===== src/rtl/i2c_target_rx.sv =====
// Write-only I2C target: synchronizes SCL/SDA, tracks START/STOP, ACKs a matching write
// address and hands each ACKed data byte to local logic through a one-deep valid/ready register.
module i2c_target_rx #(
    parameter logic [6:0] TARGET_ADDR = 7'h54,
    parameter int         SYNC_STAGES = 2
) (
    input  logic       clk,
    input  logic       rst,
    input  logic       scl_in,
    input  logic       sda_in,
    output logic       sda_oe,
    output logic [7:0] rx_data,
    output logic       rx_valid,
    input  logic       rx_ready,
    output logic       busy,
    output logic       addressed,
    output logic       overrun
);

    typedef enum logic [2:0] {
        S_IDLE, S_ADDR, S_ADDR_ACK, S_DATA, S_DATA_ACK, S_IGNORE
    } state_t;

    logic [SYNC_STAGES-1:0] r_scl_sync, r_sda_sync;
    logic                   r_scl_d, r_sda_d;
    logic                   w_scl, w_sda, w_scl_rise, w_scl_fall, w_start, w_stop;

    state_t     r_state, w_state_nxt;
    logic [2:0] r_bitcnt, w_bitcnt_nxt;
    logic [7:0] r_shift, w_shift_nxt;
    logic       r_sda_oe, w_sda_oe_nxt;
    logic       r_rx_valid, r_busy, r_addressed, r_overrun;
    logic [7:0] r_rx_data;
    logic       w_load, w_ovr, w_addr_set;

    // Synchronizers reset to 1 so an idle (pulled-up) bus never looks like an edge.
    always_ff @(posedge clk or posedge rst) begin
        if (rst) begin
            r_scl_sync <= '1;
            r_sda_sync <= '1;
            r_scl_d    <= 1'b1;
            r_sda_d    <= 1'b1;
        end else begin
            r_scl_sync <= {r_scl_sync[SYNC_STAGES-2:0], scl_in};
            r_sda_sync <= {r_sda_sync[SYNC_STAGES-2:0], sda_in};
            r_scl_d    <= r_scl_sync[SYNC_STAGES-1];
            r_sda_d    <= r_sda_sync[SYNC_STAGES-1];
        end
    end

    assign w_scl      = r_scl_sync[SYNC_STAGES-1];
    assign w_sda      = r_sda_sync[SYNC_STAGES-1];
    assign w_scl_rise =  w_scl & ~r_scl_d;
    assign w_scl_fall = ~w_scl &  r_scl_d;
    assign w_start    =  w_scl & ~w_sda &  r_sda_d;
    assign w_stop     =  w_scl &  w_sda & ~r_sda_d;

    always_ff @(posedge clk or posedge rst) begin
        if (rst) begin
            r_state  <= S_IDLE;
            r_bitcnt <= 3'd0;
            r_shift  <= 8'h00;
            r_sda_oe <= 1'b0;
        end else begin
            r_state  <= w_state_nxt;
            r_bitcnt <= w_bitcnt_nxt;
            r_shift  <= w_shift_nxt;
            r_sda_oe <= w_sda_oe_nxt;
        end
    end

    // In the ACK states r_sda_oe tells the first SCL fall (drive) from the second (release).
    always_comb begin
        w_state_nxt  = r_state;
        w_bitcnt_nxt = r_bitcnt;
        w_shift_nxt  = r_shift;
        w_sda_oe_nxt = r_sda_oe;
        w_load       = 1'b0;
        w_ovr        = 1'b0;
        w_addr_set   = 1'b0;
        if (w_stop) begin
            w_state_nxt  = S_IDLE;
            w_sda_oe_nxt = 1'b0;
        end else if (w_start) begin
            w_state_nxt  = S_ADDR;
            w_sda_oe_nxt = 1'b0;
            w_bitcnt_nxt = 3'd0;
        end else begin
            case (r_state)
                S_ADDR, S_DATA: begin
                    if (w_scl_rise) begin
                        w_shift_nxt  = {r_shift[6:0], w_sda};
                        w_bitcnt_nxt = r_bitcnt + 3'd1;
                        if (r_bitcnt == 3'd7) begin
                            if (r_state == S_DATA)
                                w_state_nxt = S_DATA_ACK;
                            else if ({r_shift[6:0], w_sda} == {TARGET_ADDR, 1'b0})
                                w_state_nxt = S_ADDR_ACK;
                            else
                                w_state_nxt = S_IGNORE;
                        end
                    end
                end
                S_ADDR_ACK: begin
                    if (w_scl_fall) begin
                        if (!r_sda_oe) begin
                            w_sda_oe_nxt = 1'b1;
                            w_addr_set   = 1'b1;
                        end else begin
                            w_sda_oe_nxt = 1'b0;
                            w_state_nxt  = S_DATA;
                        end
                    end
                end
                S_DATA_ACK: begin
                    if (w_scl_fall) begin
                        if (r_sda_oe) begin
                            w_sda_oe_nxt = 1'b0;
                            w_state_nxt  = S_DATA;
                        end else if (!r_rx_valid) begin
                            w_sda_oe_nxt = 1'b1;
                            w_load       = 1'b1;
                        end else begin
                            // Holding register full (even if being drained this cycle): NACK.
                            w_ovr       = 1'b1;
                            w_state_nxt = S_IGNORE;
                        end
                    end
                end
                default: ;
            endcase
        end
    end

    always_ff @(posedge clk or posedge rst) begin
        if (rst) begin
            r_busy      <= 1'b0;
            r_addressed <= 1'b0;
            r_overrun   <= 1'b0;
        end else begin
            r_overrun <= w_ovr;
            if (w_stop) begin
                r_busy      <= 1'b0;
                r_addressed <= 1'b0;
            end else if (w_start) begin
                r_busy      <= 1'b1;
                r_addressed <= 1'b0;
            end else if (w_addr_set) begin
                r_addressed <= 1'b1;
            end
        end
    end

    // Holding register is decoupled from the bus FSM; a pending byte survives STOP.
    always_ff @(posedge clk or posedge rst) begin
        if (rst) begin
            r_rx_valid <= 1'b0;
            r_rx_data  <= 8'h00;
        end else if (w_load) begin
            r_rx_valid <= 1'b1;
            r_rx_data  <= r_shift;
        end else if (r_rx_valid && rx_ready) begin
            r_rx_valid <= 1'b0;
        end
    end

    assign sda_oe    = r_sda_oe;
    assign rx_data   = r_rx_data;
    assign rx_valid  = r_rx_valid;
    assign busy      = r_busy;
    assign addressed = r_addressed;
    assign overrun   = r_overrun;

endmodule


===== config.mk =====
export PLATFORM = ihp-sg13g2
export DESIGN_NAME = i2c_target_rx
export DESIGN_NICKNAME = d
export VERILOG_FILES = /design/src/rtl/i2c_target_rx.sv
export SDC_FILE = /design/constraint.sdc
export NUM_CORES = 1
export LEC_CHECK = 0
export ABC_AREA = 1
export BUFFER_PORTS_ARGS = -buffer_cell sg13g2_buf_2
export CORE_MARGIN = 35
export CORE_UTILIZATION = 57
export CTS_CLUSTER_DIAMETER = 100
export CTS_CLUSTER_SIZE = 4
export DETAILED_ROUTE_END_ITERATION = 8
export GPL_TIMING_DRIVEN = 0
export PLACE_DENSITY = 0.81
export SYNTH_ARGS = -nofsm -noshare
export SYNTH_HDL_FRONTEND = slang
export SYNTH_SLANG_ARGS = --single-unit

===== constraint.sdc =====
create_clock -name clk -period 1.2 [get_ports clk]
set_clock_uncertainty 0.1 [all_clocks]
set_input_delay 0.18 -clock clk [delete_from_list [all_inputs] [get_ports clk]]
set_output_delay 0.18 -clock clk [all_outputs]
set_load 0.05 [all_outputs]

==> impl_metrics.json, run 1 <==
{
  "grt_usage_pct": 3.290,
  "numCtsBuffers": 9,
  "holdCritPathClass": "reg2reg",
  "diodes": 0,
  "grt_start_max_net_pins": 9,
  "viasPerCell": 5.466,
  "hold_end": "r_scl_sync[1]$_DFF_PP1_",
  "num-nets-final": 219,
  "initial_core_util_pct": 61.58,
  "synth_common_cells": "nand2_1 (34), dfrbpq_1 (33), inv_1 (21), o21ai_1 (21), nor2_1 (16)",
  "synth_top_area_share_pct": 59.52,
  "drv_fanout": 0,
  "ios": 18,
  "max_freq_mhz": 858.9,
  "clockBufferDepth": 2,
  "crit_path_start": "r_state[0]$_DFFE_PP0P_",
  "yosys_most_used_dff": "dfrbpq_1",
  "fin_setup_tns_ns": 0,
  "wl_metal2_um": 2693,
  "wl_per_cell_um": 22.05,
  "vias": 1197,
  "p_leak_uw": 0.09274,
  "yosysTopAreaCell": "dfrbpq_1",
  "drive_above_1_share_pct": 25.11,
  "synth-seq-area-share_pct": 59.52,
  "ant_nets": 0,
  "grt_pass1_wl_um": 7092,
  "cap_violations": 0,
  "min_from": "r_scl_sync[0]$_DFF_PP1_",
  "cp.arrival_ns": 1.17,
  "io_buffers": 17,
  "netlist-cell-type-count": 17,
  "ys_top_cells_by_area": "dfrbpq_1 (60%), nand2_1 (9.1%), o21ai_1 (7.0%)",
  "antenna_found_initial": 0,
  "die-area_um2": 19330,
  "cts_max_level": 3,
  "drc": 0,
  "worst_ep_required_time_ns": 1.21,
  "period_needed_ns": 1.164,
  "hpwl_um": 3487,
  "relSlewSlack_pct": 90.56,
  "startpoint_type": "register",
  "ys_seq_elements": 33,
  "stdcell_count": 219,
  "syn_inst": 167,
  "syn_nets": 172,
  "r2r_cells": 9,
  "synth_warnings": 1,
  "hold_slack_ns": 0.09644,
  "fillCellCount": 213,
  "setup_viol": 0,
  "clk_latency_ns": 0.24,
  "grt-ovfl-total": 0,
  "avgSynthCellArea_um2": 16.26,
  "cts_root_buffer": "buf_2",
  "wl_metal3_um": 1984,
  "critical_path_class": "reg2reg",
  "holdPathStages": 0,
  "r2r-start": "r_state[0]$_DFFE_PP0P_",
  "r2r_slack_ns": 0.04,
  "taps": 0,
  "die_x_um": 139.0,
  "top_layer": "Metal4",
  "powerDensity_nw_per_um2": 1018,
  "peakVddDrop_v": 0.006564,
  "dp_cells": 192,
  "syn-cell-area_um2": 2716,
  "grt_pass1_vias": 1141,
  "clk_pin_slew_worst_paths_ns": 0.06,
  "dr.pass1.iters": 4,
  "tightest_slew_ns": 0.2368,
  "gp_congestion": 0.4835,
  "wl_um": 4830,
  "crit_path_max_fanout": 8,
  "cts_tree": "done",
  "drv_slew": 0,
  "fin_crit_sh_pct": 97.02,
  "core_um2": 4411,
  "outcome": "complete, no violations",
  "synth.most_common_cell": "nand2_1",
  "syn_to_final_growth_pct": 17.44,
  "clock-sinks": 33,
  "finalHoldViolCount": 0,
  "die_h_um": 139.0,
  "metal4_length_um": 152,
  "cp-end-kind": "register",
  "fp-row-count": 17,
  "post-route-util_pct": 72.32,
  "drt_iter0_drc": 50,
  "reg2reg_to": "r_shift[1]$_DFFE_PP0P_"
}
state kept, by name, indices dropped and copies added (netlist names), 2 cells and up:
signal,cells
r_scl_sync,2
r_shift,8
r_state,3
r_bitcnt,3
rx_data,8
r_sda_sync,2
critical path, cell delays in order, from the launching register on:
cell      delay, ns
dfrbpq_2       0.21
inv_2          0.04
nor2_2         0.10
nand2_2        0.08
nor2_2         0.09
buf_4          0.13
buf_8          0.08
buf_4          0.11
nand2_2        0.04
o21ai_1        0.04
cells by family (layout without fill, tap and decap cells):
logic type / count (synthesis) / in the layout / synth area share (%)
compound gates: 27 / 27 / 9.084
buf+inv: 24 / 76 / 5.879
flops: 33 / 33 / 59.52
simple gates: 83 / 83 / 25.52
final cells by class:
class | count | area (µm²) | area share (%)
Buffer | 2 | 38.10 | 1.195
Sequential cell | 33 | 1624 | 50.91
Inverter | 22 | 121.6 | 3.811
Multi-Input combinational cell | 110 | 950.7 | 29.81
Clock buffer | 9 | 81.65 | 2.560
Clock inverter | 7 | 38.10 | 1.195
Timing Repair Buffer | 36 | 335.7 | 10.52
through the flow:
| stage | power (µW) | cell area (µm²) | setup slack [ns] |
|---|---|---|---|
| after floorplan | 2550 | 2716 | 0.1403 |
| after global placement | 2719 | 2870 | -0.09950 |
| after detailed placement | 2775 | 2928 | -0.2268 |
| after CTS | 3209 | 3128 | 0.003754 |
| after global routing | 3396 | 3190 | -0.01552 |
| final | 3247 | 3190 | 0.03576 |
timing repair:
| action | CTS | global route |
|---|---|---|
| hold buffers | 3 | 0 |
| hold endpoints to repair | 3 | 0 |
| gates resized for setup | 6 | 5 |
| setup buffers | 2 | 6 |
| pin swaps | 2 | 1 |
| endpoints found under the setup margin | 13 | 9 |
worst max path at each step:
| stage | end | depth (start not counted) | slack [ns] |
|---|---|---|---|
| 3_3_place_gp | rx_data[7]$_DFFE_PP0P_ | 2 | -0.1 |
| 5_1_grt | r_shift[2]$_DFFE_PP0P_ | 9 | -0.02 |
| 4_1_cts | r_shift[1]$_DFFE_PP0P_ | 9 | 0.004 |
| 6_report | r_shift[1]$_DFFE_PP0P_ | 9 | 0.04 |
| 3_5_place_dp | r_shift[1]$_DFFE_PP0P_ | 9 | -0.23 |
| 2_1_floorplan | addressed$_DFFE_PP0P_ | 1 | 0.14 |
power breakdown:
group | switching, µW | internal (µW) | total [µW]
Clock | 262 | 165 | 427
Combinational | 559 | 292 | 851
Sequential | 119 | 1850 | 1970
Total | 941 | 2310 | 3250
cells in the final DEF (no fill, tap or decap):
master / instances
and2_1: 1
inv_2: 1
nor3_2: 1
a22oi_1: 1
nand2_1: 33
buf_4: 3
o21ai_1: 21
buf_1: 13
dfrbpq_2: 4
nand3_1: 8
buf_2: 27
nand2_2: 10
dlygate4sd3_1: 3
nor2_1: 16
nor3_1: 1
buf_8: 1
nor2b_1: 3
a21oi_1: 5
dfrbpq_1: 29
nand2b_1: 2
inv_1: 28
nor2_2: 8
layer usage:
metal,up-vias,global-route usage (%)
Metal4,0,0.2268
Metal3,24,5.031
Metal1,655,-
Metal2,518,8.254
Metal5,-,0
Power figures use the tool's default switching activity.
==> run 2: changes to the inputs <==
==> constraint.sdc (replaced) <==
create_clock -name clk -period 1.08 [get_ports clk]
set_clock_uncertainty 0.1 [all_clocks]
set_input_delay 0.162 -clock clk [delete_from_list [all_inputs] [get_ports clk]]
set_output_delay 0.162 -clock clk [all_outputs]
set_load 0.05 [all_outputs]
==> impl_metrics.json, run 2 (synthesis gave the netlist of run 1 again) <==
{
  "max_freq_mhz": 914.9,
  "rsz0062_at_grt": "yes",
  "worst_ep_required_time_ns": 1.10,
  "cts_tree": "done",
  "hpwl_um": 3487,
  "placed_area_um2": 2928,
  "antenna_found_initial": 0,
  "grt_pass1_vias": 1176,
  "num-nets-final": 230,
  "viasPerCell": 5.722,
  "multi_input_area_um2": 990.7,
  "cp-end-kind": "register",
  "grt_start_max_net_pins": 9,
  "core_um2": 4411,
  "fin_setup_tns_ns": -0.03414,
  "numCtsBuffers": 9,
  "outcome": "finished, violations left",
  "cts_root_buffer": "buf_2",
  "clock-sinks": 33,
  "die-area_um2": 19330,
  "startpoint_type": "register",
  "clk_latency_ns": 0.24,
  "finalPower_uw": 3743,
  "initial_core_util_pct": 61.58,
  "clockBufferDepth": 2,
  "internal_power_uw": 2622,
  "wl_per_cell_um": 23.27,
  "pwr-share-clk_pct": 12.6,
  "peakVddDrop_v": 0.007732,
  "taps": 0,
  "crit_path_frequent_cell": "nand2_2",
  "drv_slew": 0,
  "cp.arrival_ns": 1.11,
  "p_sw_share_pct": 29.93,
  "path_cells": "inv_2, nor2_2, buf_2, buf_1, nor3_2, nor2_2, nand2_2, nand2_2, nand2_2",
  "switching_power_uw": 1120,
  "violations": "setup timing",
  "crit_path_top_delay_cell": "dfrbpq_2",
  "final_area_um2": 3369,
  "tightest_slew_ns": 0.2452,
  "powerDensity_nw_per_um2": 1111,
  "setup_viol": 3,
  "pwr-share-seq_pct": 58.6,
  "holdCritPathClass": "reg2reg",
  "die_h_um": 139.0,
  "drv_fanout": 0,
  "critical_path_class": "reg2reg",
  "layout_setup_ws_ns": -0.01296,
  "gp_congestion": 0.4835,
  "ant_nets": 0,
  "drt_iter0_drc": 46,
  "drive_above_1_share_pct": 30.43,
  "crit_path_max_fanout": 4,
  "die_x_um": 139.0,
  "cp_num_buf_inv": 3,
  "post-route-util_pct": 76.39,
  "ios": 18,
  "cts_max_level": 3,
  "grt-ovfl-total": 0,
  "clk_pin_slew_worst_paths_ns": 0.05,
  "final_cell_mix": "inv_1 (28), nand2_1 (28), dfrbpq_1 (28)",
  "cap_violations": 0,
  "dr.pass1.iters": 4,
  "wl_um": 5351,
  "fillCellCount": 186,
  "vias": 1316,
  "grt_pass1_wl_um": 7300,
  "max_stage_delay_ns": 0.21,
  "path_delay_family": "simple AND/OR/NAND/NOR gates",
  "fin_crit_sh_pct": 101.2,
  "period_needed_ns": 1.093,
  "ff_latch_area_um2": 1626,
  "diodes": 0,
  "io_buffers": 17,
  "p_leak_uw": 0.08829,
  "combPwrFrac_pct": 28.8,
  "grt_usage_pct": 3.376,
  "finalHoldViolCount": 0,
  "fp-row-count": 17,
  "drc": 0,
  "relSlewSlack_pct": 90.22,
  "syn_to_final_growth_pct": 24.05
}
-- run 2: power by group through the flow --
stage / Clock (µW) / Sequential [µW] / Combinational (µW)
after floorplan: 0 / 2340 / 492
after global placement: 0 / 2190 / 829
after detailed placement: 0 / 2200 / 881
after CTS: 479 / 2180 / 925
after global routing: 530 / 2210 / 1170
final: 471 / 2190 / 1080
-- run 2: what timing repair did --
item	CTS	global route
setup endpoints to repair	20	17
gates resized for setup	13	18
setup buffers	6	14
hold buffers	3	0
pin swaps	4	13
endpoints found under the hold margin	3	0
-- run 2: path summary, 6_finish.rpt --
| path | from | to | slack [ns] | depth (start not counted) |
|---|---|---|---|---|
| min reg2reg | r_scl_sync[0]$_DFF_PP1_ | r_scl_sync[1]$_DFF_PP1_ | 0.1 | 0 |
| max in group asynchronous | rst | r_shift[5]$_DFFE_PP0P_ | 0.12 | 5 |
| max | r_state[0]$_DFFE_PP0P_ | r_state[2]$_DFFE_PP0P_ | -0.01 | 9 |
| min | r_scl_sync[0]$_DFF_PP1_ | r_scl_sync[1]$_DFF_PP1_ | 0.1 | 0 |
| min in group asynchronous | rst | sda_oe$_DFFE_PP0P_ | 0.16 | 3 |
| max reg2reg | r_state[0]$_DFFE_PP0P_ | r_state[2]$_DFFE_PP0P_ | -0.01 | 9 |
-- run 2: final cells by class --
cell class	instances	area share, %
plain buffers	2	1.131
clock buffers	9	2.423
clock inverters	7	1.131
inverters	22	3.608
multi-input cells	110	29.40
flip-flops and latches	33	48.25
repair buffers	47	14.05
-- run 2: per-stage QoR --
step	hold WS (ns)	std cells	setup WS [ns]
finish	0.09741	230	-0.01296
global route	0.1047	230	-0.08520
CTS	0.09739	217	0.003602
detailed placement	0.08449	192	-0.3468
global placement	0.08483	184	-0.2015
floorplan	0.08358	167	0.03832
-- run 2: metal layers --
layer   wire, µm  global-route usage, %  vias up  part of all wire [%]
Metal4       392                 0.2268        0                   7.3
Metal5         0                      0        -                     0
Metal3      2195                  5.194       57                    41
Metal1         -                      -      674                     -
Metal2      2763                  8.435      585                    52
==> run 3: changes to the inputs <==
--- a/config.mk
+++ b/config.mk
@@ -13,7 +13,9 @@
 export CTS_CLUSTER_SIZE = 4
 export DETAILED_ROUTE_END_ITERATION = 8
 export GPL_TIMING_DRIVEN = 0
+export MAX_ROUTING_LAYER = Metal4
 export PLACE_DENSITY = 0.81
+export SLEW_MARGIN = 15
 export SYNTH_ARGS = -nofsm -noshare
 export SYNTH_HDL_FRONTEND = slang
 export SYNTH_SLANG_ARGS = --single-unit
==> impl_metrics.json, run 3 (synthesis gave the netlist of run 1 again) <==
{
  "clk_pin_slew_worst_paths_ns": 0.05,
  "finalHoldViolCount": 0,
  "post-route-util_pct": 76.64,
  "antenna_found_initial": 0,
  "startpoint_type": "register",
  "worst_ep_required_time_ns": 1.11,
  "wl_per_cell_um": 23.74,
  "finalPower_uw": 3759,
  "numCtsBuffers": 9,
  "critical_path_class": "reg2reg",
  "crit_path_max_fanout": 5,
  "initial_core_util_pct": 61.58,
  "outcome": "finished, violations left",
  "holdCritPathClass": "reg2reg",
  "fin_crit_sh_pct": 101.4,
  "grt-ovfl-total": 0,
  "taps": 0,
  "grt_start_max_net_pins": 9,
  "clk_latency_ns": 0.24,
  "cp.arrival_ns": 1.12,
  "io_buffers": 17,
  "cts_root_buffer": "buf_2",
  "drive_above_1_share_pct": 30.43,
  "die_h_um": 139.0,
  "clockBufferDepth": 2,
  "p_leak_uw": 0.08813,
  "dr.pass1.iters": 4,
  "grt_pass1_vias": 1189,
  "max_freq_mhz": 912.8,
  "final_area_um2": 3380,
  "placed_area_um2": 2928,
  "clock-sinks": 33,
  "tightest_slew_ns": 0.2434,
  "grt_pass1_wl_um": 7351,
  "violations": "setup timing",
  "die_x_um": 139.0,
  "viasPerCell": 5.800,
  "num-nets-final": 230,
  "drc": 0,
  "diodes": 0,
  "rsz0062_at_grt": "yes",
  "hpwl_um": 3487,
  "gp_congestion": 0.5944,
  "drt_iter0_drc": 47,
  "cap_violations": 0,
  "final_cell_mix": "nand2_1 (29), inv_1 (28), dfrbpq_1 (28), buf_2 (28), o21ai_1 (21)",
  "drv_slew": 0,
  "die-area_um2": 19330,
  "vias": 1334,
  "cts_max_level": 3,
  "relSlewSlack_pct": 90.29,
  "layout_setup_ws_ns": -0.01556,
  "cp-end-kind": "register",
  "ios": 18,
  "wl_um": 5460,
  "syn_to_final_growth_pct": 24.45,
  "cts_tree": "done",
  "powerDensity_nw_per_um2": 1112,
  "core_um2": 4411,
  "peakVddDrop_v": 0.009848,
  "setup_viol": 2,
  "fin_setup_tns_ns": -0.02512,
  "final_common_cell": "nand2_1",
  "fillCellCount": 185,
  "period_needed_ns": 1.096,
  "drv_fanout": 0,
  "ant_nets": 0,
  "fp-row-count": 17,
  "grt_usage_pct": 4.663
}
==> run 3: cell types whose count changed in the layout (fill, tap and decap cells not counted) <==
cell,change
buf_1,-2
buf_8,+1
nor2_1,+1
nand2_1,+1
nand2_2,-1
nor2_2,-1
buf_2,+1
==> run 3: critical path: stages, from the launching register on <==
cell      delay [ns]
dfrbpq_2        0.24
nor2_2          0.05
nand2_1         0.07
inv_1           0.08
nor2_2          0.09
nor2_2          0.04
nor2_2          0.10
nand2_2         0.10
nand2_1         0.06
nand2_1         0.05
==> run 3: metrics by stage <==
step | instances | hold WS, ns | worst slack (ns)
2_1_floorplan | 167 | 0.08358 | 0.03832
5_1_grt | 230 | 0.1022 | -0.07571
6_report | 230 | 0.09765 | -0.01556
3_5_place_dp | 192 | 0.08449 | -0.3468
3_3_place_gp | 184 | 0.08483 | -0.2015
4_1_cts | 217 | 0.09739 | 0.003602
==> run 3: what timing repair did <==
action / in CTS / in global routing
cloned: 0 / 0
setup endpoints to repair: 20 / 17
endpoints found under the hold margin: 3 / 0
resized for setup: 13 / 18
setup buffers: 6 / 13
hold buffers: 3 / 0
pin swaps: 4 / 12
==> run 3: cell type report <==
type / count / area (µm²) / share of cell area (%)
Clock buffer: 9 / 81.65 / 2.415
Timing Repair Buffer: 47 / 491.7 / 14.55
Sequential cell: 33 / 1626 / 48.09
Multi-Input combinational cell: 110 / 983.4 / 29.09
Inverter: 22 / 121.6 / 3.596
Clock inverter: 7 / 38.10 / 1.127
Buffer: 2 / 38.10 / 1.127
==> run 3: worst paths after layout <==
check / start / end / slack [ns] / depth (start not counted)
worst max-delay path: r_state[2]$_DFFE_PP0P_ / r_state[1]$_DFFE_PP0P_ / -0.02 / 9
worst min-delay path: r_scl_sync[0]$_DFF_PP1_ / r_scl_sync[1]$_DFF_PP1_ / 0.1 / 0
max in group asynchronous: rst / r_shift[5]$_DFFE_PP0P_ / 0.13 / 5
worst max register to register: r_state[2]$_DFFE_PP0P_ / r_state[1]$_DFFE_PP0P_ / -0.02 / 9
min in group asynchronous: rst / sda_oe$_DFFE_PP0P_ / 0.15 / 3
worst min register to register: r_scl_sync[0]$_DFF_PP1_ / r_scl_sync[1]$_DFF_PP1_ / 0.1 / 0
==> run 3: where the power goes <==
part / switching, µW / internal [µW]
sequential: 136 / 2060
combinational: 702 / 391
clock: 290 / 183
total: 1130 / 2630
==> run 3: per-layer routing <==
layer   wire length [µm]  track usage [%]  up-vias
Metal1                 -                -      677
Metal2              2810            8.299      603
Metal3              2218            5.302       54
Metal4               432           0.2268        0
Metal5                 0                -        -
